The PDK used here is ASAP7 with modified .lib files: the timing, capacitance and power values were changed, while the .lef, .gds and wire RC files are unchanged. All results below are for the modified .lib, and differ from what the original PDK gives.

[config.mk]
export PLATFORM = asap7
export DESIGN_NAME = multi_msg_receiver
export DESIGN_NICKNAME = d
export VERILOG_FILES = /design/src/rtl/msg_rx_pkg.sv /design/src/rtl/sync_matcher.sv /design/src/rtl/multi_msg_receiver.sv
export SDC_FILE = /design/constraint.sdc
export NUM_CORES = 1
export LEC_CHECK = 0
export BUFFER_PORTS_ARGS = -buffer_cell BUFx2_ASAP7_75t_R
export CAP_MARGIN = 20
export CORE_UTILIZATION = 60
export CORNER = WC
export CTS_CLUSTER_SIZE = 28
export DETAILED_ROUTE_END_ITERATION = 10
export GPL_ROUTABILITY_DRIVEN = 0
export PLACE_DENSITY = 0.81
export RECOVER_POWER = 100
export SYNTH_ARGS = -nofsm -noshare
export SYNTH_HDL_FRONTEND = slang
export SYNTH_SLANG_ARGS = --single-unit
export TNS_END_PERCENT = 5
export WC_NLDM_LIB_FILES = /design/modified/asap7sc7p5t_AO_RVT_SS_nldm_211120.lib /design/modified/asap7sc7p5t_INVBUF_RVT_SS_nldm_220122.lib /design/modified/asap7sc7p5t_OA_RVT_SS_nldm_211120.lib /design/modified/asap7sc7p5t_SIMPLE_RVT_SS_nldm_211120.lib /design/modified/asap7sc7p5t_SEQ_RVT_SS_nldm_220123.lib
[constraint.sdc]
# times in ps, capacitances in fF
create_clock -name clk -period 1474 [get_ports clk]
set_clock_uncertainty 20 [all_clocks]
set_input_delay 73.7 -clock clk [delete_from_list [all_inputs] [get_ports clk]]
set_output_delay 73.7 -clock clk [all_outputs]
set_load 10 [all_outputs]
[src/rtl/msg_rx_pkg.sv]
// Shared types, defaults and width helpers for the multi-type serial message receiver.
package msg_rx_pkg;

    typedef enum logic [1:0] {
        StHunt,
        StSync,
        StPayload,
        StCheck
    } rx_state_e;

    // Type 0 occupies the low slice; the MSB byte of each slice is sent first.
    localparam logic [79:0] DefaultSyncWords   = {"FGHIJ", "ABCDE"};
    localparam logic [31:0] DefaultPayloadLens = {16'd16, 16'd8};

    function automatic int unsigned MinBitWidth(input int unsigned value);
        return (value <= 32'd1) ? 32'd1 : 32'($clog2(64'(value) + 64'd1));
    endfunction

    function automatic int unsigned TypeWidth(input int unsigned num_types);
        return (num_types <= 32'd2) ? 32'd1 : 32'($clog2(num_types));
    endfunction

endpackage

[src/rtl/sync_matcher.sv]
// Combinational per-type sync byte compare with a lowest-index priority encoder.
module sync_matcher import msg_rx_pkg::*; #(
    parameter int unsigned NUM_TYPES = 2,
    parameter int unsigned SYNC_LEN_BYTE = 5,
    parameter logic [NUM_TYPES*SYNC_LEN_BYTE*8-1:0] SYNC_WORDS = DefaultSyncWords,
    localparam int unsigned IDX_W = MinBitWidth(SYNC_LEN_BYTE),
    localparam int unsigned TYPE_W = TypeWidth(NUM_TYPES)
) (
    input  logic [7:0]           rx_byte,
    input  logic [IDX_W-1:0]     sync_idx,
    input  logic [NUM_TYPES-1:0] active_mask,
    output logic [NUM_TYPES-1:0] match_mask,
    output logic [NUM_TYPES-1:0] restart_mask,
    output logic [TYPE_W-1:0]    match_type
);

    localparam int unsigned WordBits = NUM_TYPES * SYNC_LEN_BYTE * 8;

    function automatic logic [7:0] sync_byte(input int unsigned t, input int unsigned k);
        int unsigned pos;
        pos = t * SYNC_LEN_BYTE + (SYNC_LEN_BYTE - 1 - k);
        return 8'(SYNC_WORDS >> (pos * 8));
    endfunction

    always_comb begin
        match_mask   = '0;
        restart_mask = '0;
        for (int unsigned t = 0; t < NUM_TYPES; t++) begin
            match_mask[t]   = active_mask[t] && (rx_byte == sync_byte(t, 32'(sync_idx)));
            restart_mask[t] = (rx_byte == sync_byte(t, 0));
        end
    end

    // Walk downwards so the lowest set index is the one left standing.
    always_comb begin
        match_type = '0;
        for (int t = int'(NUM_TYPES) - 1; t >= 0; t--) begin
            if (match_mask[t]) begin
                match_type = TYPE_W'(t);
            end
        end
    end

    logic unused_width;
    assign unused_width = (WordBits == 0);

endmodule

[src/rtl/multi_msg_receiver.sv]
// Hunts a byte stream for one of several sync words and forwards the tagged payload bytes.
module multi_msg_receiver import msg_rx_pkg::*; #(
    parameter int unsigned NUM_TYPES = 2,
    parameter int unsigned SYNC_LEN_BYTE = 5,
    parameter logic [NUM_TYPES*SYNC_LEN_BYTE*8-1:0] SYNC_WORDS = DefaultSyncWords,
    parameter logic [NUM_TYPES*16-1:0] PAYLOAD_LENS = DefaultPayloadLens,
    parameter bit CHECKSUM_EN = 1'b1,
    parameter int unsigned TIMEOUT_CYCLES = 1_000_000,
    localparam int unsigned TYPE_W = TypeWidth(NUM_TYPES)
) (
    input  logic              clk,
    input  logic              reset,
    input  logic [7:0]        rx_data,
    input  logic              rx_data_ready,
    output logic [7:0]        msg_out,
    output logic [TYPE_W-1:0] msg_type,
    output logic              data_valid,
    output logic              msg_start,
    output logic              msg_end,
    output logic              msg_done,
    output logic              checksum_err,
    output logic              msg_abort
);

    localparam int unsigned IDX_W = MinBitWidth(SYNC_LEN_BYTE);
    localparam int unsigned TMO_W = MinBitWidth(TIMEOUT_CYCLES);
    localparam int unsigned SW    = SYNC_LEN_BYTE * 8;

    function automatic logic [15:0] len_of(input int unsigned t);
        return 16'(PAYLOAD_LENS >> (t * 16));
    endfunction

    function automatic bit cfg_ok();
        logic [SW-1:0] wa;
        logic [SW-1:0] wb;
        if (NUM_TYPES < 1 || NUM_TYPES > 8 || SYNC_LEN_BYTE < 1 || SYNC_LEN_BYTE > 16) begin
            return 1'b0;
        end
        for (int unsigned a = 0; a < NUM_TYPES; a++) begin
            if (len_of(a) == 16'd0) begin
                return 1'b0;
            end
            wa = SW'(SYNC_WORDS >> (a * SW));
            for (int unsigned b = a + 1; b < NUM_TYPES; b++) begin
                wb = SW'(SYNC_WORDS >> (b * SW));
                if (wa == wb) begin
                    return 1'b0;
                end
            end
        end
        return 1'b1;
    endfunction

    localparam bit CfgOk = cfg_ok();

    if (!CfgOk) begin : g_bad_cfg
        $error("multi_msg_receiver: duplicate sync word, zero payload length or bad range");
    end

    rx_state_e          state_q, state_d;
    logic [NUM_TYPES-1:0] mask_q, mask_d;
    logic [IDX_W-1:0]   idx_q, idx_d;
    logic [TYPE_W-1:0]  type_q, type_d;
    logic [15:0]        cnt_q, cnt_d;
    logic [7:0]         acc_q, acc_d;
    logic               first_q, first_d;
    logic [TMO_W-1:0]   idle_q, idle_d;
    logic               done_pend_q, done_pend_d;

    logic [7:0]         msg_out_q, msg_out_d;
    logic [TYPE_W-1:0]  msg_type_q, msg_type_d;
    logic               data_valid_q, data_valid_d;
    logic               msg_start_q, msg_start_d;
    logic               msg_end_q, msg_end_d;
    logic               msg_done_q, msg_done_d;
    logic               checksum_err_q, checksum_err_d;
    logic               msg_abort_q, msg_abort_d;

    logic [IDX_W-1:0]     match_idx;
    logic [NUM_TYPES-1:0] match_active;
    logic [NUM_TYPES-1:0] match_mask;
    logic [NUM_TYPES-1:0] restart_mask;
    logic [TYPE_W-1:0]    match_type;

    // Outside SYNC every type is a candidate against sync byte 0.
    assign match_idx    = (state_q == StSync) ? idx_q : '0;
    assign match_active = (state_q == StSync) ? mask_q : '1;

    sync_matcher #(
        .NUM_TYPES     (NUM_TYPES),
        .SYNC_LEN_BYTE (SYNC_LEN_BYTE),
        .SYNC_WORDS    (SYNC_WORDS)
    ) u_sync_matcher (
        .rx_byte      (rx_data),
        .sync_idx     (match_idx),
        .active_mask  (match_active),
        .match_mask   (match_mask),
        .restart_mask (restart_mask),
        .match_type   (match_type)
    );

    always_comb begin
        state_d        = state_q;
        mask_d         = mask_q;
        idx_d          = idx_q;
        type_d         = type_q;
        cnt_d          = cnt_q;
        acc_d          = acc_q;
        first_d        = first_q;
        idle_d         = '0;
        done_pend_d    = 1'b0;
        msg_out_d      = msg_out_q;
        msg_type_d     = msg_type_q;
        data_valid_d   = 1'b0;
        msg_start_d    = 1'b0;
        msg_end_d      = 1'b0;
        msg_done_d     = done_pend_q;
        checksum_err_d = 1'b0;
        msg_abort_d    = 1'b0;

        unique case (state_q)
            StHunt: begin
                if (rx_data_ready && (|match_mask)) begin
                    if (SYNC_LEN_BYTE == 1) begin
                        state_d = StPayload;
                        type_d  = match_type;
                        cnt_d   = len_of(32'(match_type));
                        acc_d   = '0;
                        first_d = 1'b1;
                        mask_d  = '0;
                        idx_d   = '0;
                    end else begin
                        state_d = StSync;
                        mask_d  = match_mask;
                        idx_d   = IDX_W'(1);
                    end
                end
            end
            StSync: begin
                if (rx_data_ready) begin
                    if (|match_mask) begin
                        if (idx_q == IDX_W'(SYNC_LEN_BYTE - 1)) begin
                            state_d = StPayload;
                            type_d  = match_type;
                            cnt_d   = len_of(32'(match_type));
                            acc_d   = '0;
                            first_d = 1'b1;
                            mask_d  = '0;
                            idx_d   = '0;
                        end else begin
                            mask_d = match_mask;
                            idx_d  = idx_q + IDX_W'(1);
                        end
                    end else if (|restart_mask) begin
                        // The breaking byte may itself open a new sync word.
                        mask_d = restart_mask;
                        idx_d  = IDX_W'(1);
                    end else begin
                        state_d = StHunt;
                        mask_d  = '0;
                        idx_d   = '0;
                    end
                end
            end
            StPayload: begin
                if (rx_data_ready) begin
                    msg_out_d    = rx_data;
                    data_valid_d = 1'b1;
                    msg_start_d  = first_q;
                    if (first_q) begin
                        msg_type_d = type_q;
                    end
                    first_d = 1'b0;
                    acc_d   = acc_q + rx_data;
                    cnt_d   = cnt_q - 16'd1;
                    if (cnt_q == 16'd1) begin
                        msg_end_d = 1'b1;
                        if (CHECKSUM_EN) begin
                            state_d = StCheck;
                        end else begin
                            state_d     = StHunt;
                            done_pend_d = 1'b1;
                        end
                    end
                end
            end
            StCheck: begin
                if (rx_data_ready) begin
                    msg_done_d     = 1'b1;
                    checksum_err_d = (rx_data != acc_q);
                    state_d        = StHunt;
                end
            end
            default: begin
                state_d = StHunt;
            end
        endcase

        if (TIMEOUT_CYCLES != 0 && state_q != StHunt && !rx_data_ready) begin
            if (idle_q == TMO_W'(TIMEOUT_CYCLES - 1)) begin
                state_d     = StHunt;
                mask_d      = '0;
                idx_d       = '0;
                msg_abort_d = (state_q == StPayload) || (state_q == StCheck);
            end else begin
                idle_d = idle_q + TMO_W'(1);
            end
        end
    end

    always_ff @(posedge clk or negedge reset) begin
        if (!reset) begin
            state_q        <= StHunt;
            mask_q         <= '0;
            idx_q          <= '0;
            type_q         <= '0;
            cnt_q          <= '0;
            acc_q          <= '0;
            first_q        <= 1'b0;
            idle_q         <= '0;
            done_pend_q    <= 1'b0;
            msg_out_q      <= '0;
            msg_type_q     <= '0;
            data_valid_q   <= 1'b0;
            msg_start_q    <= 1'b0;
            msg_end_q      <= 1'b0;
            msg_done_q     <= 1'b0;
            checksum_err_q <= 1'b0;
            msg_abort_q    <= 1'b0;
        end else begin
            state_q        <= state_d;
            mask_q         <= mask_d;
            idx_q          <= idx_d;
            type_q         <= type_d;
            cnt_q          <= cnt_d;
            acc_q          <= acc_d;
            first_q        <= first_d;
            idle_q         <= idle_d;
            done_pend_q    <= done_pend_d;
            msg_out_q      <= msg_out_d;
            msg_type_q     <= msg_type_d;
            data_valid_q   <= data_valid_d;
            msg_start_q    <= msg_start_d;
            msg_end_q      <= msg_end_d;
            msg_done_q     <= msg_done_d;
            checksum_err_q <= checksum_err_d;
            msg_abort_q    <= msg_abort_d;
        end
    end

    assign msg_out      = msg_out_q;
    assign msg_type     = msg_type_q;
    assign data_valid   = data_valid_q;
    assign msg_start    = msg_start_q;
    assign msg_end      = msg_end_q;
    assign msg_done     = msg_done_q;
    assign checksum_err = checksum_err_q;
    assign msg_abort    = msg_abort_q;

endmodule

[asap7_excerpts/config.mk]
# From asap7/config.mk (excerpt)
# A value set with ?= is a default, which the design's own settings replace.
export DONT_USE_CELLS          = *x1p*_ASAP7* *xp*_ASAP7*
export DONT_USE_CELLS          += SDF* ICG*
export MIN_ROUTING_LAYER       ?= M2
export MIN_CLK_ROUTING_LAYER   ?= M4
export MAX_ROUTING_LAYER       ?= M7
[asap7_excerpts/tech.lef]
# From asap7/lef/asap7_tech_1x_201209.lef (excerpt)
LAYER M1
  TYPE ROUTING ;
  DIRECTION VERTICAL ;
  PITCH 0.036 ;
  WIDTH 0.018 ;
END M1
LAYER M2
  TYPE ROUTING ;
  DIRECTION HORIZONTAL ;
  WIDTH 0.018 ;
  PITCH 0.045 0.036 ;
END M2
LAYER M3
  TYPE ROUTING ;
  DIRECTION VERTICAL ;
  PITCH 0.036 ;
  WIDTH 0.018 ;
END M3
LAYER M4
  TYPE ROUTING ;
  DIRECTION HORIZONTAL ;
  PITCH 0.048 ;
  WIDTH 0.024 ;
END M4
LAYER M5
  TYPE ROUTING ;
  DIRECTION VERTICAL ;
  PITCH 0.048 ;
  WIDTH 0.024 ;
END M5
LAYER M6
  TYPE ROUTING ;
  DIRECTION HORIZONTAL ;
  PITCH 0.064 ;
  WIDTH 0.032 ;
END M6
LAYER M7
  TYPE ROUTING ;
  DIRECTION VERTICAL ;
  PITCH 0.064 ;
  WIDTH 0.032 ;
  TYPE ROUTING ;
  DIRECTION VERTICAL ;
END M7
# From asap7/lef/asap7sc7p5t_28_R_1x_220121a.lef (excerpt)
SITE asap7sc7p5t
  CLASS CORE ;
  SIZE 0.054 BY 0.270 ;
END asap7sc7p5t
[asap7_excerpts/setRC.tcl]
# From asap7/setRC.tcl (excerpt)
# kohm/um and fF/um, for estimates until the routed wires are extracted.
set_layer_rc -layer M2 -resistance 4.62311E-02 -capacitance 1.84542E-01
set_layer_rc -layer M3 -resistance 3.63251E-02 -capacitance 1.53955E-01
set_layer_rc -layer M4 -resistance 2.03083E-02 -capacitance 1.89434E-01
set_layer_rc -layer M5 -resistance 1.93005E-02 -capacitance 1.71593E-01
set_layer_rc -layer M6 -resistance 1.18619E-02 -capacitance 1.76146E-01
set_layer_rc -layer M7 -resistance 1.25311E-02 -capacitance 1.47030E-01
set_wire_rc -signal -resistance 3.23151E-02 -capacitance 1.73323E-01
set_wire_rc -clock -resistance 5.13971E-02 -capacitance 1.44549E-01
[asap7_excerpts/modified/cells.lib]
/* modified .lib (not the original values) */
/* An excerpt, not the whole library; the values are the modified ones that the flow read. It holds,
   for a selection of cell families, the type with the most instances after synthesis of run 1. Some
   cells of the worst setup path after layout of run 1 are included. Some of that path's arcs have
   their delay table, with only the index points near the path's slews and loads. Of an arc's
   conditions, only those that set its delay on the path are kept. Further tables are examples, with
   their first few index points only. All files have the units and conditions of the first. Other
   cells, attributes and tables are omitted. */
/* /design/modified/asap7sc7p5t_AO_RVT_SS_nldm_211120.lib (modified) */
library (asap7sc7p5t_AO_RVT_SS_nldm_211120) {
  delay_model : table_lookup;
  capacitive_load_unit (1,ff);
  leakage_power_unit : "1pW";
  time_unit : "1ps";
  voltage_unit : "1V";
  nom_voltage : 0.63;
  lu_table_template (delay_template_7x7_x1) {
    variable_1 : input_net_transition;
    variable_2 : total_output_net_capacitance;
  }
  cell (AO21x1_ASAP7_75t_R) {
    area : 0.08748;
    leakage_power () {
      value : 1436.01;
    }
    pin (Y) {
      direction : output;
      function : "(A1 * A2) + (B)";
      max_capacitance : 46.08;
      timing () {
        related_pin : "A1";
        timing_sense : positive_unate;
        timing_type : combinational;
        cell_rise (delay_template_7x7_x1) {
          index_1 ("5, 10, 20");
          index_2 ("0.72, 1.44, 2.88");
          values ( \
            "20.1149, 24.3952, 32.2813", \
            "21.1443, 25.4271, 33.312", \
            "23.1352, 27.3901, 35.2775" \
          );
        }
      }
    }
    pin (A1) {
      direction : input;
      capacitance : 0.344719;
    }
    pin (A2) {
      direction : input;
      capacitance : 0.353929;
    }
    pin (B) {
      direction : input;
      capacitance : 0.354524;
    }
  }
}
/* /design/modified/asap7sc7p5t_INVBUF_RVT_SS_nldm_220122.lib (modified) */
library (asap7sc7p5t_INVBUF_RVT_SS_nldm_211120) {
  lu_table_template (delay_template_7x7_x1) {
    variable_1 : input_net_transition;
    variable_2 : total_output_net_capacitance;
  }
  power_lut_template (power_template_7x7_x1) {
    variable_1 : input_transition_time;
    variable_2 : total_output_net_capacitance;
  }
  cell (BUFx2_ASAP7_75t_R) {
    area : 0.0729;
    leakage_power () {
      value : 2055.63;
    }
    pin (Y) {
      direction : output;
      function : "A";
      max_capacitance : 92.16;
      timing () {
        related_pin : "A";
        timing_sense : positive_unate;
        timing_type : combinational;
        cell_rise (delay_template_7x7_x1) {
          index_1 ("5, 10");
          index_2 ("1.44, 2.88, 5.76");
          values ( \
            "22.6986, 27.6255, 36.6098", \
            "24.4629, 29.4118, 38.3037" \
          );
        }
      }
      internal_power () {
        related_pin : "A";
        rise_power (power_template_7x7_x1) {
          index_1 ("5, 10");
          index_2 ("1.44, 2.88, 5.76");
          values ( \
            "0.068467, 0.0715855, 0.074026", \
            "0.0675205, 0.0705345, 0.073001" \
          );
        }
      }
    }
    pin (A) {
      direction : input;
      capacitance : 0.501435;
    }
  }
  cell (INVx1_ASAP7_75t_R) {
    area : 0.04374;
    leakage_power () {
      value : 678.872;
    }
    pin (Y) {
      direction : output;
      function : "!A";
      max_capacitance : 46.08;
      timing () {
        related_pin : "A";
        timing_sense : negative_unate;
        timing_type : combinational;
        cell_rise (delay_template_7x7_x1) {
          index_1 ("5, 10, 20");
          index_2 ("0.72, 1.44, 2.88");
          values ( \
            "6.55778, 9.65138, 15.7599", \
            "7.72563, 10.8406, 16.9561", \
            "10.0386, 13.219, 19.3483" \
          );
        }
      }
    }
    pin (A) {
      direction : input;
      capacitance : 0.44565;
    }
  }
}
/* /design/modified/asap7sc7p5t_OA_RVT_SS_nldm_211120.lib (modified) */
library (asap7sc7p5t_OA_RVT_SS_nldm_211120) {
  lu_table_template (delay_template_7x7_x1) {
    variable_1 : input_net_transition;
    variable_2 : total_output_net_capacitance;
  }
  cell (OA21x2_ASAP7_75t_R) {
    area : 0.10206;
    leakage_power () {
      value : 2570.55;
    }
    pin (Y) {
      direction : output;
      function : "(A1 * B) + (A2 * B)";
      max_capacitance : 92.16;
      timing () {
        related_pin : "A1";
        timing_sense : positive_unate;
        timing_type : combinational;
        cell_rise (delay_template_7x7_x1) {
          index_1 ("5, 10");
          index_2 ("1.44, 2.88");
          values ( \
            "27.4795, 32.7595", \
            "28.8728, 34.1601" \
          );
        }
      }
    }
    pin (A1) {
      direction : input;
      capacitance : 0.492485;
    }
    pin (A2) {
      direction : input;
      capacitance : 0.521207;
    }
    pin (B) {
      direction : input;
      capacitance : 0.510344;
    }
  }
}
/* /design/modified/asap7sc7p5t_SIMPLE_RVT_SS_nldm_211120.lib (modified) */
library (asap7sc7p5t_SIMPLE_RVT_SS_nldm_211120) {
  lu_table_template (delay_template_7x7_x1) {
    variable_1 : input_net_transition;
    variable_2 : total_output_net_capacitance;
  }
  power_lut_template (power_template_7x7_x1) {
    variable_1 : input_transition_time;
    variable_2 : total_output_net_capacitance;
  }
  cell (AND2x2_ASAP7_75t_R) {
    area : 0.08748;
    pin (Y) {
      direction : output;
      function : "(A * B)";
      max_capacitance : 92.16;
      timing () {
        related_pin : "B";
        timing_sense : positive_unate;
        timing_type : combinational;
        cell_rise (delay_template_7x7_x1) {
          index_1 ("5, 10, 20");
          index_2 ("1.44, 2.88, 5.76");
          values ( \
            "15.9583, 19.1984, 24.9055", \
            "16.8961, 20.1349, 25.8236", \
            "18.7316, 21.9615, 27.6701" \
          );
        }
      }
    }
    pin (A) {
      direction : input;
      capacitance : 0.340097;
    }
    pin (B) {
      direction : input;
      capacitance : 0.372695;
    }
  }
  cell (AND3x1_ASAP7_75t_R) {
    area : 0.08748;
    leakage_power () {
      value : 1673.66;
    }
    pin (Y) {
      direction : output;
      function : "(A * B * C)";
      max_capacitance : 46.08;
    }
    pin (A) {
      direction : input;
      capacitance : 0.416988;
    }
    pin (B) {
      direction : input;
      capacitance : 0.388461;
    }
    pin (C) {
      direction : input;
      capacitance : 0.387861;
    }
  }
  cell (FAx1_ASAP7_75t_R) {
    area : 0.20412;
    leakage_power () {
      value : 3592.59;
    }
    pin (CON) {
      direction : output;
      function : "(!A * !B) + (!A * !CI) + (!B * !CI)";
      max_capacitance : 46.08;
      timing () {
        related_pin : "A";
        timing_sense : negative_unate;
        timing_type : combinational;
        cell_rise (delay_template_7x7_x1) {
          index_1 ("5, 10, 20");
          index_2 ("0.72, 1.44, 2.88");
          values ( \
            "23.5095, 31.0305, 45.946", \
            "24.8828, 32.4267, 47.378", \
            "27.3085, 34.8792, 49.8165" \
          );
        }
      }
    }
    pin (SN) {
      direction : output;
      function : "(A * B * !CI) + (A * !B * CI) + (!A * B * CI) + (!A * !B * !CI)";
      max_capacitance : 46.08;
    }
    pin (A) {
      direction : input;
      capacitance : 1.59735;
    }
    pin (B) {
      direction : input;
      capacitance : 1.74778;
    }
    pin (CI) {
      direction : input;
      capacitance : 1.32629;
    }
  }
  cell (NAND2x1_ASAP7_75t_R) {
    area : 0.08748;
    leakage_power () {
      value : 815.92;
    }
    pin (Y) {
      direction : output;
      function : "(!A) + (!B)";
      max_capacitance : 46.08;
      timing () {
        related_pin : "A";
        timing_sense : negative_unate;
        timing_type : combinational;
        cell_rise (delay_template_7x7_x1) {
          index_1 ("5, 10");
          index_2 ("0.72, 1.44, 2.88");
          values ( \
            "7.39714, 9.74267, 14.3349", \
            "8.20966, 10.5753, 15.1866" \
          );
        }
      }
    }
    pin (A) {
      direction : input;
      capacitance : 0.693674;
    }
    pin (B) {
      direction : input;
      capacitance : 0.693333;
    }
  }
  cell (NOR2x1_ASAP7_75t_R) {
    area : 0.08748;
    leakage_power () {
      value : 1595.99;
    }
    pin (Y) {
      direction : output;
      function : "(!A * !B)";
      max_capacitance : 46.08;
      timing () {
        related_pin : "A";
        timing_sense : negative_unate;
        timing_type : combinational;
        cell_rise (delay_template_7x7_x1) {
          index_1 ("5, 10, 20");
          index_2 ("0.72, 1.44");
          values ( \
            "9.06405, 12.0866", \
            "10.1249, 13.1699", \
            "11.9614, 15.0292" \
          );
        }
      }
    }
    pin (A) {
      direction : input;
      capacitance : 0.714556;
    }
    pin (B) {
      direction : input;
      capacitance : 0.726297;
    }
  }
  cell (OR3x1_ASAP7_75t_R) {
    area : 0.08748;
    leakage_power () {
      value : 829.201;
    }
    pin (Y) {
      direction : output;
      function : "(A) + (B) + (C)";
      max_capacitance : 46.08;
      timing () {
        related_pin : "C";
        timing_sense : positive_unate;
        timing_type : combinational;
        cell_fall (delay_template_7x7_x1) {
          index_1 ("20, 40, 80");
          index_2 ("1.44, 2.88");
          values ( \
            "43.003, 50.4965", \
            "46.045, 53.513", \
            "51.1211, 58.7708" \
          );
        }
      }
    }
    pin (A) {
      direction : input;
      capacitance : 0.510736;
    }
    pin (B) {
      direction : input;
      capacitance : 0.47514;
    }
    pin (C) {
      direction : input;
      capacitance : 0.475624;
    }
  }
  cell (OR5x1_ASAP7_75t_R) {
    area : 0.11664;
    pin (Y) {
      direction : output;
      function : "(A) + (B) + (C) + (D) + (E)";
      max_capacitance : 46.08;
      timing () {
        related_pin : "E";
        timing_sense : positive_unate;
        timing_type : combinational;
        cell_fall (delay_template_7x7_x1) {
          index_1 ("20, 40, 80");
          index_2 ("2.88, 5.76, 11.52");
          values ( \
            "76.3358, 91.3349, 116.998", \
            "78.9165, 93.8971, 119.574", \
            "83.1519, 98.1608, 123.869" \
          );
        }
      }
    }
    pin (A) {
      direction : input;
      capacitance : 0.449244;
    }
    pin (B) {
      direction : input;
      capacitance : 0.404307;
    }
    pin (C) {
      direction : input;
      capacitance : 0.40287;
    }
    pin (D) {
      direction : input;
      capacitance : 0.404061;
    }
    pin (E) {
      direction : input;
      capacitance : 0.438653;
    }
  }
  cell (TIEHIx1_ASAP7_75t_R) {
    area : 0.04374;
    leakage_power () {
      value : 0.970527;
    }
    pin (H) {
      direction : output;
      function : "1";
    }
  }
  cell (XNOR2x1_ASAP7_75t_R) {
    area : 0.17496;
    pin (Y) {
      direction : output;
      function : "(A * B) + (!A * !B)";
      max_capacitance : 46.08;
      timing () {
        related_pin : "B";
        timing_sense : negative_unate;
        timing_type : combinational;
        when : "!A";
        cell_rise (delay_template_7x7_x1) {
          index_1 ("20, 40");
          index_2 ("0.72, 1.44, 2.88");
          values ( \
            "13.588, 17.0365, 23.8204", \
            "16.5572, 20.5322, 27.483" \
          );
        }
      }
    }
    pin (A) {
      direction : input;
      capacitance : 1.00303;
    }
    pin (B) {
      direction : input;
      capacitance : 1.00938;
    }
  }
  cell (XNOR2x2_ASAP7_75t_R) {
    area : 0.16038;
    leakage_power () {
      value : 3476.76;
    }
    pin (Y) {
      direction : output;
      function : "(A * B) + (!A * !B)";
      max_capacitance : 92.16;
      internal_power () {
        related_pin : "B";
        when : "!A";
        rise_power (power_template_7x7_x1) {
          index_1 ("5, 10, 20");
          index_2 ("1.44, 2.88, 5.76");
          values ( \
            "0.326406, 0.331063, 0.335571", \
            "0.323419, 0.327978, 0.332504", \
            "0.320473, 0.325058, 0.329606" \
          );
        }
      }
    }
    pin (A) {
      direction : input;
      capacitance : 0.649578;
    }
    pin (B) {
      direction : input;
      capacitance : 0.61833;
    }
  }
}
/* /design/modified/asap7sc7p5t_SEQ_RVT_SS_nldm_220123.lib (modified) */
library (asap7sc7p5t_SEQ_RVT_SS_nldm_220123) {
  lu_table_template (delay_template_7x7) {
    variable_1 : input_net_transition;
    variable_2 : total_output_net_capacitance;
  }
  power_lut_template (passive_power_template_7x1) {
    variable_1 : input_transition_time;
  }
  cell (DFFASRHQNx1_ASAP7_75t_R) {
    area : 0.37908;
    leakage_power () {
      value : 2722.99;
    }
    pin (QN) {
      direction : output;
      function : "IQN";
      max_capacitance : 46.08;
      timing () {
        related_pin : "CLK";
        timing_sense : non_unate;
        timing_type : rising_edge;
        cell_fall (delay_template_7x7) {
          index_1 ("40, 80, 160");
          index_2 ("2.88, 5.76");
          values ( \
            "79.116, 93.077", \
            "86.632, 100.607", \
            "97.2808, 111.258" \
          );
        }
      }
    }
    pin (CLK) {
      direction : input;
      capacitance : 0.407943;
      internal_power () {
        when : "(!D * !RESETN * !SETN * !QN)";
        rise_power (passive_power_template_7x1) {
          index_1 ("5, 10");
          values ( \
            "0.125238, 0.124311" \
          );
        }
      }
    }
    pin (D) {
      direction : input;
      capacitance : 0.496142;
    }
    pin (RESETN) {
      direction : input;
      capacitance : 0.661783;
    }
    pin (SETN) {
      direction : input;
      capacitance : 0.964825;
    }
    ff (IQN,IQNN) {
      clear : "!SETN";
      clocked_on : "CLK";
      next_state : "!D";
      preset : "!RESETN";
    }
  }
}
(results with the modified .lib)
Word-level counts from Yosys, hierarchy flattened
Cells that the tools add are included.
Widths: inputs -> output; s select.
{ "word_totals": {"word_cells": 115, "output_inout_bits": 15, "register_bits": 68, "inputBits": 11} }
{ "classes": {"n_mux": 60, "eq_ne": 15, "shift": 3, "n_reduce_logical": 15, "n_addsub": 6} }
{ "op_table": {"columns": ["operator", "n"], "rows": [
  ["$shr 79x32->8 const A", 2],
  ["$mux 16", 4],
  ["$mux 20", 2],
  ["$mux 2", 18],
  ["$mux 8", 4],
  ["$pmux 16 s2", 1],
  ["$add 3x29->29 const A", 1],
  ["$mux 3", 7],
  ["$shr 21x5->16 const A", 1],
  ["$add 20x1->20 const B", 1],
  ["$eq 20x20->1 const B", 1],
  ["$mux 1", 19],
  ["$eq 16x1->1 const B", 1],
  ["$eq 8x7->1 const B", 2],
  ["$eq 8x8->1", 2],
  ["$pmux 8 s2", 1],
  ["$sub 16x1->16 const B", 1],
  ["$add 8x8->8", 1],
  ["$ne 8x8->1", 1],
  ["$pmux 2 s4", 1],
  ["$pmux 3 s2", 1],
  ["$reduce_and 5->1", 1],
  ["$eq 2x2->1 const B", 2],
  ["$logic_and 1x1->1", 4],
  ["16 further kinds", 20]
]} }

Logic depth before layout (Yosys ltp)
Gate-level depths: netlist of run 1.
{ "depth": {"word_depth": 14, "ltp_mapped": 15, "depth_no_buf": 14} }

Cells and area by module
Synthesis of run 1 repeated with hierarchy kept, for this count alone.
{ "unflattened": {"hier_cells": 475, "hier_area_um2": 64.473} }
{ "modules_own_cells": {"columns": ["mod", "area_per_inst_um2", "cells_each", "instances", "seq_area_each_um2"], "rows": [
  ["multi_msg_receiver", 60.769, 439, 1, 25.777],
  ["sync_matcher", 3.703, 36, 1, 0.000]
]} }

Least setup slack after synthesis of run 1
No wires, ideal clock.
{ "synth_path": {"path_kind": "register to register", "from": "register idle_q[0]", "to": "register idle_q[19]", "period_less_slack_ps": 513.2, "setup_time_ps": 21.8, "arrival_ps": 471.3, "setup_slack_ps": 960.8, "required_ps": 1432.2, "path_buffers": 0, "stages_incl_launch_ff": 9, "cell_sequence": "DFFASRHQNx1 OR5x1 OR5x1 OR5x1 OR3x1 OR3x1 OR3x1 XNOR2x1 AND2x2"} }
{ "synth_via": {"elab_chain_len": 3, "elab_cells_between_ends": 4, "cone_classes": "add/sub: 1; eq/ne: 1; mux: 2"} }
{ "synth_lines": {"columns": ["item", "line_no", "text"], "rows": [
  ["from (decl)", "multi_msg_receiver.sv:67", "logic [TMO_W-1:0] idle_q, idle_d;"],
  ["from (signal assigned)", "multi_msg_receiver.sv:238", "idle_q <= idle_d;"],
  ["$add 20x1->20 / $eq 20x20->1 (equally long branches)", "multi_msg_receiver.sv:206, multi_msg_receiver.sv:200", null],
  ["$mux 20 *", "multi_msg_receiver.sv:200", "if (idle_q == TMO_W'(TIMEOUT_CYCLES - 1)) begin"],
  ["$mux 20 *", "multi_msg_receiver.sv:199", "if (TIMEOUT_CYCLES != 0 && state_q != StHunt && !rx_data_ready) begin"],
  ["net idle_d[19]", "multi_msg_receiver.sv:67", null]
]} }
The timed path passes the listed nets; every way through them passes the cells marked *.
A chain may end at the register's enable or synchronous reset.

Final worst setup path of run 1
Same ends and word-level chain as after synthesis.

The excerpt's cells in the synthesized netlist of run 1
{ "synth_cell_usage": {"columns": ["cell", "n", "total_area_um2"], "rows": [
  ["DFFASRHQNx1", 68, 25.777],
  ["INVx1", 53, 2.318],
  ["BUFx2", 49, 3.572],
  ["AND3x1", 37, 3.237],
  ["AND2x2", 30, 2.624],
  ["XNOR2x2", 24, 3.849],
  ["AO21x1", 24, 2.100],
  ["OA21x2", 22, 2.245],
  ["NAND2x1", 18, 1.575],
  ["OR3x1", 18, 1.575],
  ["NOR2x1", 15, 1.312],
  ["FAx1", 6, 1.225],
  ["OR5x1", 3, 0.350],
  ["XNOR2x1", 1, 0.175],
  ["TIEHIx1", 1, 0.044],
  ["types not in the excerpt (14)", 74, 8.733],
  ["all cells", 443, 60.711]
]} }

Cell delays on the worst setup path of the routed design of run 1
With extracted wires. A load is pins plus wire; the timer also models wire resistance, so a delay can differ from the table's value at that load.
{ "layout_launch": {"path_kind": "register to register", "launch_clk_at_ps": 88.7} }
{ "layout_arcs": {"columns": ["cell", "arc", "edge_in_out", "wire_delay_in_ps", "in_slew_ps", "fanout", "load_cap_fF", "cell_delay_ps"], "rows": [
  ["DFFASRHQNx1", "CLK->QN", "rise->fall", 0.0, 50.3, 5, 3.39, 83.3],
  ["OR5x1", "E->Y", "fall->fall", 0.5, 45.2, 5, 3.63, 83.1],
  ["OR5x1", "E->Y", "fall->fall", 0.6, 48.4, 5, 2.94, 79.9],
  ["OR5x1", "E->Y", "fall->fall", 0.5, 41.9, 5, 3.54, 82.4],
  ["OR3x1", "C->Y", "fall->fall", 0.3, 47.3, 4, 2.31, 51.4],
  ["OR3x1", "C->Y", "fall->fall", 0.2, 29.7, 4, 2.79, 51.3],
  ["OR3x1", "C->Y", "fall->fall", 0.3, 33.3, 2, 1.62, 45.9],
  ["XNOR2x1", "B->Y", "fall->rise", 0.1, 23.5, 1, 0.53, 13.1],
  ["AND2x2", "B->Y", "rise->rise", 0.0, 15.7, 1, 0.56, 16.0]
]} }
{ "layout_capture": {"arrival_ps": 597.8, "required_ps": 1521.5, "setup_slack_ps": 923.8} }

(results with the modified .lib)
==> reports/results.tsv, run 1 <==
stage	metric	value	unit
run_status	status	finished, final reports clean	
placed_design	HPWL Detailed	749.5	um
layout	share of cells above drive strength 1	27.13	%
power_and_ir_drop	Reg power frac	37.2	%
layout	Final Util	67.55	%
power_and_ir_drop	Internal	38.05	uW
timing	setup violators final	0	
yosys	synthesized instance count	443	
power_and_ir_drop	Clk pwr share	27.5	%
min_path	beginning of the worst hold path	rx_data[7]	
yosys	Avg Cell Area, Syn	0.1370	um2
setup_path	cells along the critical path	OR5x1, OR5x1, OR5x1, OR3x1, OR3x1, OR3x1, XNOR2x1, AND2x2	
route	1st-iter DRT viols	121	
setup_path	R2R Setup Slk	924	ps
cts	H-Tree Depth	3	
timing	Tmin final	550.2	ps
setup_path	worst r2r src	idle_q[0]	
global_route	first-pass GRT wire length	1708	um
setup_path	critical path endpoint category	flip-flop	
min_path	WHS Endpoint	msg_out[7]	
setup_path	CP startpoint kind	flip-flop	
layout	fillers	522	
setup_path	Slowest Stage Delay on Critical Path	83	ps
min_path	Worst Hold Class	primary input to flip-flop	
global_route	pin count of the biggest net entering global routing	36	
cts	clock root buffer master	BUFx2	
floorplanning	die area	145.4	um2
power_and_ir_drop	pwr dens	1084	nW/um2
flow_run	maxcap violations	0	
timing	Final Hold Fails	0	
setup_path	Slowest-stage cell, CP	DFFASRHQNx1	
cts	Worst-path clk slew	52	ps
timing	Max Freq	1817	MHz
timing	RSZ-0062 raised after global routing	false	
route	First-pass DRT Iterations	4	
cts	setup bufs post-CTS	0	
cts	cts hold-fix bufs	1	
layout	Area Growth Syn to Fin	8.045	%
setup_path	CP max FO	5	
floorplanning	Core Region	97.10	um2
cts	CTS Buf Count	9	
global_route	vias in the first global route	3609	
timing	worst slew pin tran	224.0	ps
floorplanning	# IOs	26	
setup_path	type of the worst setup path	flip-flop to flip-flop	
timing	Tcrit/Tclk final	37.33	%
route	Residual DRC	0	
cts	CTS tree	built	
setup_path	Worst Reg-to-Reg Cells	8	
power_and_ir_drop	Switching Fraction	45.64	%
setup_path	Crit path required time	1522	ps
yosys	#FFs+latches synth	68	
setup_path	Crit path max-delay family	simple AND/OR/NAND/NOR gates	
cts	Post-CTS Resized	0	
power_and_ir_drop	Peak supply drop	0.5629	mV
route	total wire length	1018	um
yosys	sequential-to-total area share from yosys stat	42.46	%
yosys	Netlist cell types	29	
yosys	YS warnings	1	
layout	commonest non-fill, non-tap cells in the layout	DFFASRHQNx1, TIEHIx1, INVx1	
route	via count	4046	
power_and_ir_drop	leakage power	599.1	nW
yosys	Cell Area, Synth	60.71	um2
route	Post-DRT Antenna Nets	0	
floorplanning	Die Span Y	12.06	um
setup_path	Worst Path Arrival	598	ps
route	wire per inst	1.764	um
cts	Worst-Skew Late Latency	89	ps
setup_path	number of cells on the critical path	8	
layout	nets	517	
min_path	worst hold path depth	3	
timing	TNS Setup	0	ps
global_route	GRT Residual Overflow	0	
timing	Slew HR	30.00	%
floorplanning	Initial Util	62.52	%
power_and_ir_drop	Comb power frac	35.3	%
floorplanning	Placement Rows	36	
cts	Clock Sinks	68	
timing	max-slew violations	0	
setup_path	FF-to-FF End	idle_q[19]	
setup_path	WP buf/inv	0	
placed_design	IO Port Bufs	25	
floorplanning	Chip Width	12.06	um
cts	clock buffer depth	2	
power_and_ir_drop	P_sw	32.45	uW
layout	n_diodes	0	
route	vias per cell	7.012	
global_route	total track usage	8.793	%
==> through the flow <==
stage          setup slack, ps  power [mW]  area (um2)  hold slack (ps)  cells
2_1_floorplan            960.8     0.05009       63.64            33.02    510
3_3_place_gp             947.4     0.05116       64.08            36.36    559
3_5_place_dp             939.5     0.05184       64.08            36.65    559
4_1_cts                  927.9     0.07149       65.54            4.800    576
5_1_grt                  916.3     0.07491       65.60           0.2145    577
6_report                 923.8     0.07109       65.60            9.510    577
==> state kept, by name, summed over array words and instances (netlist names) <==
name          flops
type_q            1
msg_done          1
idx_q             3
msg_end           1
checksum_err      1
cnt_q            16
mask_q            2
msg_abort         1
idle_q           20
msg_out           8
acc_q             8
msg_type          1
state_q           2
data_valid        1
first_q           1
msg_start         1
==> layer usage <==
layer | wire length, um | part of all wire, % | track usage, %
M5 | 22 | 2.2 | 2.048
M7 | 0 | 0 | 0
M6 | 0 | 0 | 0
M2 | 376 | 37 | 21.51
M3 | 511 | 50 | 17.48
M4 | 108 | 11 | 2.009
==> Yosys cell counts <==
master       number  area [um2]
AND2x2           30       2.624
AND3x1           37       3.237
AND4x1           13       1.327
AND5x1            5      0.5832
AO21x1           24       2.100
AO221x1           3      0.4374
AO22x1            4      0.5249
AO32x1            3      0.3499
AOI21x1           9       1.050
AOI22x1           1      0.1458
BUFx2            49       3.572
DFFASRHQNx1      68       25.78
FAx1              6       1.225
INVx1            53       2.318
NAND2x1          18       1.575
NOR2x1           15       1.312
NOR3x1            3      0.4811
OA211x2           6      0.6998
OA21x2           22       2.245
OA33x2            1      0.1458
OAI21x1          13       1.516
OR2x2             6      0.5249
OR3x1            18       1.575
OR4x1             3      0.3062
OR5x1             3      0.3499
TIEHIx1           1     0.04374
XNOR2x1           1      0.1750
XNOR2x2          24       3.849
XOR2x2            4      0.6415
==> power by group through the flow <==
stage          registers, mW  logic (mW)  clock network (mW)
2_1_floorplan         0.0262      0.0239                   0
3_3_place_gp          0.0268      0.0244                   0
3_5_place_dp          0.0270      0.0249                   0
4_1_cts               0.0264      0.0250              0.0201
5_1_grt               0.0269      0.0266              0.0214
6_report              0.0264      0.0251              0.0195
==> kinds of logic (layout without fill, tap and decap cells) <==
group                    Yosys count  in the layout  synth area share [%]
buffers and inverters            102             97                 9.702
AND/OR/NAND/NOR                  151            151                 22.89
adder cells (fa/ha/maj)            6              6                 2.017
XOR/XNOR                          29             29                 7.685
other                              1             68               0.07205
AO/OA/AOI/OAI                     86             86                 15.18
flip-flops                        68             68                 42.46
==> worst register-to-register path, stage delays in order (launching register included) <==
cell         delay, ps
DFFASRHQNx1         83
OR5x1               84
OR5x1               81
OR5x1               83
OR3x1               52
OR3x1               52
OR3x1               46
XNOR2x1             13
AND2x2              16
==> cell type report <==
cell class	instances	area [um2]	area share (%)
clock buffers	10	0.8311	1.267
clock inverters	6	0.5540	0.8446
inverters	53	2.318	3.534
multi-input cells	272	29.00	44.21
flip-flops and latches	68	25.78	39.30
well taps	72	2.100	3.201
tie cells	68	2.974	4.534
repair buffers	28	2.041	3.112
==> worst max path at each step <==
stage | from | to | slack, ps
2_1_floorplan | idle_q[0] | idle_q[19] | 961
3_3_place_gp | idle_q[0] | idle_q[19] | 947
3_5_place_dp | idle_q[0] | idle_q[19] | 939
4_1_cts | idle_q[0] | idle_q[19] | 928
5_1_grt | idle_q[0] | idle_q[19] | 916
6_report | idle_q[0] | idle_q[19] | 924
No activity file was read; power rests on OpenSTA's default activity.
==> run 2: changes to the inputs <==
clock period = 540 ps   (was 1474 ps; I/O delays follow)
(results with the modified .lib)
==> reports/results.tsv, run 2 (same netlist as run 1, synthesis figures left out) <==
stage	metric	value	unit	change
run_status	status	complete, but fails checks		was finished, final reports clean
run_status	failing checks	max-slew violations		
min_path	worst hold path depth	5		was 3
global_route	first-pass GRT wire length	1739	um	was 1708 um
timing	Final Hold Fails	0		unchanged
power_and_ir_drop	Reg power frac	37.2	%	about the same
layout	biggest regs	idle_q: 20 flops, cnt_q: 16 flops		unchanged
setup_path	CP startpoint kind	flip-flop		unchanged
power_and_ir_drop	Comb power frac	36.2	%	was 35.3%
setup_path	Crit path required time	586	ps	was 1522 ps
power_and_ir_drop	P_sw	89.67	uW	was 32.45 uW
route	Residual DRC	0		unchanged
power_and_ir_drop	Clk pwr share	26.5	%	was 27.5%
cts	clock root buffer master	BUFx2		unchanged
min_path	WHS Endpoint	acc_q[1]		was msg_out[7]
floorplanning	Chip Width	12.06	um	unchanged
route	wire per inst	1.700	um	was 1.764 um
setup_path	CP max FO	5		unchanged
timing	TNS Setup	0	ps	unchanged
global_route	pin count of the biggest net entering global routing	56		was 36
timing	worst slew pin tran	320.1	ps	was 224.0 ps
setup_path	Worst Path Arrival	558	ps	was 598 ps
layout	Reg with most FFs	idle_q		unchanged
layout	share of cells above drive strength 1	31.09	%	was 27.13%
route	1st-iter DRT viols	91		was 121
power_and_ir_drop	Internal	102.5	uW	was 38.05 uW
timing	Slew HR	-0.03345	%	was 30.00%
floorplanning	Initial Util	62.52	%	unchanged
layout	Area Growth Syn to Fin	11.34	%	was 8.045%
global_route	total track usage	8.900	%	was 8.793%
setup_path	FF-to-FF End	idle_q[19]		unchanged
setup_path	critical path endpoint category	flip-flop		unchanged
setup_path	Worst Reg-to-Reg Cells	8		unchanged
route	routed wl M3	529	um	was 511 um
global_route	vias in the first global route	3795		was 3609
layout	max reg flops	20		unchanged
floorplanning	# IOs	26		unchanged
timing	setup violators final	0		unchanged
setup_path	worst r2r src	idle_q[0]		unchanged
layout	nets	546		was 517
power_and_ir_drop	pwr dens	2852	nW/um2	was 1084 nW/um2
power_and_ir_drop	leakage power	632.1	nW	was 599.1 nW
cts	Clock Sinks	68		unchanged
cts	Worst-path clk slew	53	ps	was 52 ps
placed_design	IO Port Bufs	25		unchanged
flow_run	maxcap violations	0		unchanged
placed_design	HPWL Detailed	738.7	um	was 749.5 um
timing	max-slew violations	10		was 0
timing	Max Freq	1952	MHz	was 1817 MHz
route	total wire length	1030	um	was 1018 um
route	vias per cell	6.848		was 7.012
power_and_ir_drop	Peak supply drop	1.980	mV	was 0.5629 mV
placed_design	dpl cells	566		was 559
min_path	beginning of the worst hold path	rx_data[0]		was rx_data[7]
floorplanning	die area	145.4	um2	unchanged
cts	H-Tree Depth	3		unchanged
layout	commonest non-fill, non-tap cells in the layout	DFFASRHQNx1, TIEHIx1, BUFx2		was DFFASRHQNx1, TIEHIx1, INVx1
timing	RSZ-0062 raised after global routing	false		unchanged
cts	clock buffer depth	2		unchanged
layout	non-filler instance count after layout	606		was 577
power_and_ir_drop	Switching Fraction	46.51	%	was 45.64%
route	Post-DRT Antenna Nets	0		unchanged
cts	CTS Buf Count	9		unchanged
timing	Tcrit/Tclk final	94.89	%	was 37.33%
floorplanning	Placement Rows	36		unchanged
cts	Worst-Skew Late Latency	90	ps	was 89 ps
setup_path	type of the worst setup path	flip-flop to flip-flop		unchanged
route	WL M4	101	um	was 108 um
cts	CTS tree	built		unchanged
cts	setup bufs post-CTS	0		unchanged
floorplanning	Core Region	97.10	um2	unchanged
layout	n_diodes	0		unchanged
timing	Tmin final	512.4	ps	was 550.2 ps
global_route	GRT Residual Overflow	0		unchanged
power_and_ir_drop	Total Power	192.8	uW	was 71.09 uW
floorplanning	Die Span Y	12.06	um	unchanged
route	First-pass DRT Iterations	4		unchanged
setup_path	R2R Setup Slk	28	ps	was 924 ps
min_path	Worst Hold Class	primary input to flip-flop		unchanged
layout	Final Util	69.61	%	was 67.55%
route	via count	4150		was 4046
layout	fillers	498		was 522
route	DRT M2 WL	370	um	was 376 um
-- run 2: critical path, stage by stage (launching register included) --
cell and delay, ps:
DFFASRHQNx1 81, OR5x1 71, OR5x1 77, OR5x1 68, OR3x1 48, OR3x1 51, OR3x1 46, XNOR2x1 13
AND2x2 16
-- run 2: power groups by stage --
stage | combinational, mW | clock, mW | sequential, mW
after global routing | 0.0740 | 0.0556 | 0.0727
after CTS | 0.0696 | 0.0521 | 0.0715
after global placement | 0.0657 | 0 | 0.0727
after detailed placement | 0.0676 | 0 | 0.0732
after floorplan | 0.0642 | 0 | 0.0714
final | 0.0699 | 0.0511 | 0.0718
-- run 2: timing repair --
action / CTS / global route
endpoints found under the hold margin: 86 / 2
hold buffers: 22 / 2
endpoints found under the setup margin: 0 / 0
-- run 2: metrics by stage --
stage          hold slack [ps]  instance area, um2  setup slack, ps
2_1_floorplan           -12.21               63.64            26.83
3_3_place_gp             37.34               64.59            45.06
4_1_cts                  1.546               67.56            28.97
6_report                 4.372               67.59            27.61
3_5_place_dp             36.44               64.59            39.77
5_1_grt                  2.817               67.59            15.26
-- run 2: worst max path at each step --
stage,startpoint,endpoint,slack (ps),cells after the start
after floorplan,idle_q[0],idle_q[19],27,8
after global placement,idle_q[0],idle_q[19],45,8
after detailed placement,idle_q[0],idle_q[19],40,8
after CTS,idle_q[0],idle_q[19],29,8
after global routing,idle_q[0],idle_q[19],15,8
final,idle_q[0],idle_q[19],28,8
-- run 2: per-layer routing --
| metal | share of wire (%) | track usage [%] | vias up |
|---|---|---|---|
| M5 | 2.8 | 2.525 | 0 |
| M2 | 36 | 21.24 | 2311 |
| M3 | 51 | 17.72 | 257 |
| M6 | 0 | 0 | 0 |
| M7 | 0 | 0 | - |
| M1 | - | - | 1545 |
| M4 | 9.8 | 2.145 | 37 |
-- run 2: layout make-up --
type / count / area, um2 / share of cell area (%)
multi-input combinational: 272 / 29.00 / 42.90
sequential: 68 / 25.78 / 38.14
timing repair buffer: 57 / 4.155 / 6.148
tie: 68 / 2.974 / 4.400
inverter: 53 / 2.318 / 3.430
tap: 72 / 2.100 / 3.106
clock buffer: 9 / 0.6561 / 0.9707
clock inverter: 7 / 0.6124 / 0.9060
==> run 3: changes to the inputs <==
CTS_BUF_LIST = BUFx4_ASAP7_75t_R BUFx8_ASAP7_75t_R BUFx16f_ASAP7_75t_R   (was not set)
(results with the modified .lib)
==> reports/results.tsv, run 3 (same netlist as run 1, synthesis figures left out) <==
stage	metric	value	unit	change
setup_path	R2R Setup Slk	32	ps	was 28 ps
route	Post-DRT Antenna Nets	0		unchanged
layout	nets	542		was 546
setup_path	CP startpoint kind	flip-flop		unchanged
global_route	total track usage	9.011	%	was 8.900%
setup_path	Crit path required time	581	ps	was 586 ps
placed_design	worst slack, placed	39.77	ps	unchanged
timing	Final Hold Fails	0		unchanged
cts	H-Tree Depth	3		unchanged
global_route	first-pass GRT wire length	1749	um	was 1739 um
layout	design area	67.56	um2	was 67.59 um2
setup_path	critical path endpoint category	flip-flop		unchanged
floorplanning	Die Span Y	12.06	um	unchanged
setup_path	Slowest-stage cell, CP	DFFASRHQNx1		unchanged
setup_path	cells along the critical path	OR5x1, OR5x1, OR5x1, OR3x1, OR3x1, OR3x1, XNOR2x1, AND2x2		unchanged
layout	share of cells above drive strength 1	30.57	%	was 31.09%
placed_design	Cell Area, Placed	64.59	um2	unchanged
layout	non-filler instance count after layout	602		was 606
layout	fillers	503		was 498
cts	Worst-Skew Late Latency	84	ps	was 90 ps
min_path	Worst Hold Class	primary input to flip-flop		unchanged
route	wire per inst	1.726	um	was 1.700 um
timing	Slew HR	0.9392	%	was -0.03345%
setup_path	Slowest Stage Delay on Critical Path	78	ps	was 81 ps
floorplanning	Placement Rows	36		unchanged
timing	Final WS setup	31.76	ps	was 27.61 ps
timing	worst slew pin tran	317.0	ps	was 320.1 ps
cts	CTS Buf Count	9		unchanged
setup_path	Worst Reg-to-Reg Cells	8		unchanged
setup_path	FF-to-FF End	idle_q[19]		unchanged
power_and_ir_drop	leakage power	634.9	nW	was 632.1 nW
route	1st-iter DRT viols	80		was 91
timing	setup violators final	0		unchanged
setup_path	WP buf/inv	0		unchanged
layout	Final Util	69.58	%	was 69.61%
setup_path	Worst Path Arrival	550	ps	was 558 ps
placed_design	dpl cells	566		unchanged
cts	Clock Sinks	68		unchanged
timing	TNS Setup	0	ps	unchanged
floorplanning	Core Region	97.10	um2	unchanged
timing	Tmin final	508.2	ps	was 512.4 ps
cts	setup bufs post-CTS	0		unchanged
layout	biggest regs	idle_q: 20 flops, cnt_q: 16 flops		unchanged
layout	commonest non-fill, non-tap cells in the layout	DFFASRHQNx1, TIEHIx1, INVx1, BUFx2, AND3x1		was DFFASRHQNx1, TIEHIx1, BUFx2
route	vias per cell	6.870		was 6.848
setup_path	CP Launch Point	idle_q[0]		unchanged
floorplanning	die area	145.4	um2	unchanged
timing	RSZ-0062 raised after global routing	false		unchanged
timing	Tcrit/Tclk final	94.12	%	was 94.89%
cts	clock buffer depth	2		unchanged
floorplanning	Chip Width	12.06	um	unchanged
placed_design	HPWL Detailed	738.7	um	unchanged
setup_path	Crit path max-delay family	simple AND/OR/NAND/NOR gates		unchanged
cts	CTS tree	built		unchanged
setup_path	worst r2r src	idle_q[0]		unchanged
power_and_ir_drop	pwr dens	2931	nW/um2	was 2852 nW/um2
route	First-pass DRT Iterations	5		was 4
run_status	status	finished, final reports clean		was complete, but fails checks
layout	Area Growth Syn to Fin	11.29	%	was 11.34%
setup_path	worst setup path end	idle_q[19]		unchanged
global_route	pin count of the biggest net entering global routing	54		was 56
cts	Worst-path clk slew	33	ps	was 53 ps
layout	max reg flops	20		unchanged
setup_path	CP max FO	5		unchanged
layout	Reg with most FFs	idle_q		unchanged
floorplanning	# IOs	26		unchanged
route	via count	4136		was 4150
cts	Post-CTS Resized	0		
route	Residual DRC	0		unchanged
placed_design	IO Port Bufs	25		unchanged
cts	cts hold-fix bufs	20		was 22
layout	Sequential Area	25.78	um2	unchanged
layout	n_diodes	0		unchanged
setup_path	type of the worst setup path	flip-flop to flip-flop		unchanged
flow_run	maxcap violations	0		unchanged
floorplanning	Initial Util	62.52	%	unchanged
setup_path	number of cells on the critical path	8		unchanged
global_route	GRT Residual Overflow	0		unchanged
global_route	vias in the first global route	3790		was 3795
layout	area of the multi-input gates	29.00	um2	unchanged
timing	Max Freq	1968	MHz	was 1952 MHz
route	total wire length	1039	um	was 1030 um
cts	clock root buffer master	BUFx4		was BUFx2
power_and_ir_drop	Peak supply drop	1.952	mV	was 1.980 mV
timing	max-slew violations	0		was 10
## run 3: worst reg2reg max path, stage delays in order, from the launching register on
cell and delay, ps:
DFFASRHQNx1 78, OR5x1 70, OR5x1 77, OR5x1 68, OR3x1 48, OR3x1 51
OR3x1 46, XNOR2x1 13, AND2x2 16
## run 3: final cells by class
cell class	count	share of cell area [%]
multi-input cells	272	42.92
flip-flops and latches	68	38.15
repair buffers	53	5.719
tie cells	68	4.402
inverters	53	3.431
well taps	72	3.107
clock buffers	9	1.360
clock inverters	7	0.9063
## run 3: power by group
group          switching, mW  leakage (nW)  internal (mW)
registers             0.0104           107         0.0615
clock network         0.0417          25.7         0.0147
logic                 0.0376           502         0.0316
total                 0.0897           635          0.108
## run 3: how the worst min path moves through the flow
stage               start          to  depth (start not counted)
2_1_floorplan       reset    acc_q[0]                          0
3_3_place_gp       type_q      type_q                          1
3_5_place_dp       type_q      type_q                          1
4_1_cts        rx_data[0]  msg_out[0]                          5
5_1_grt        rx_data[0]  msg_out[0]                          5
6_report       rx_data[0]  msg_out[0]                          5
## run 3: through the flow
step                total power [mW]  hold WS, ps
floorplan                     0.1356       -12.21
global placement              0.1385        37.34
detailed placement            0.1408        36.44
CTS                           0.1985        4.178
global route                  0.2079        4.663
finish                        0.1981        7.187
## run 3: metal layers
layer	up-vias	routed length, um	GRT usage, %
M7	-	0	0
M6	0	0	0
M5	0	36	3.058
M4	35	92	2.199
M3	253	528	17.79
M2	2310	381	21.21
M1	1538	-	-
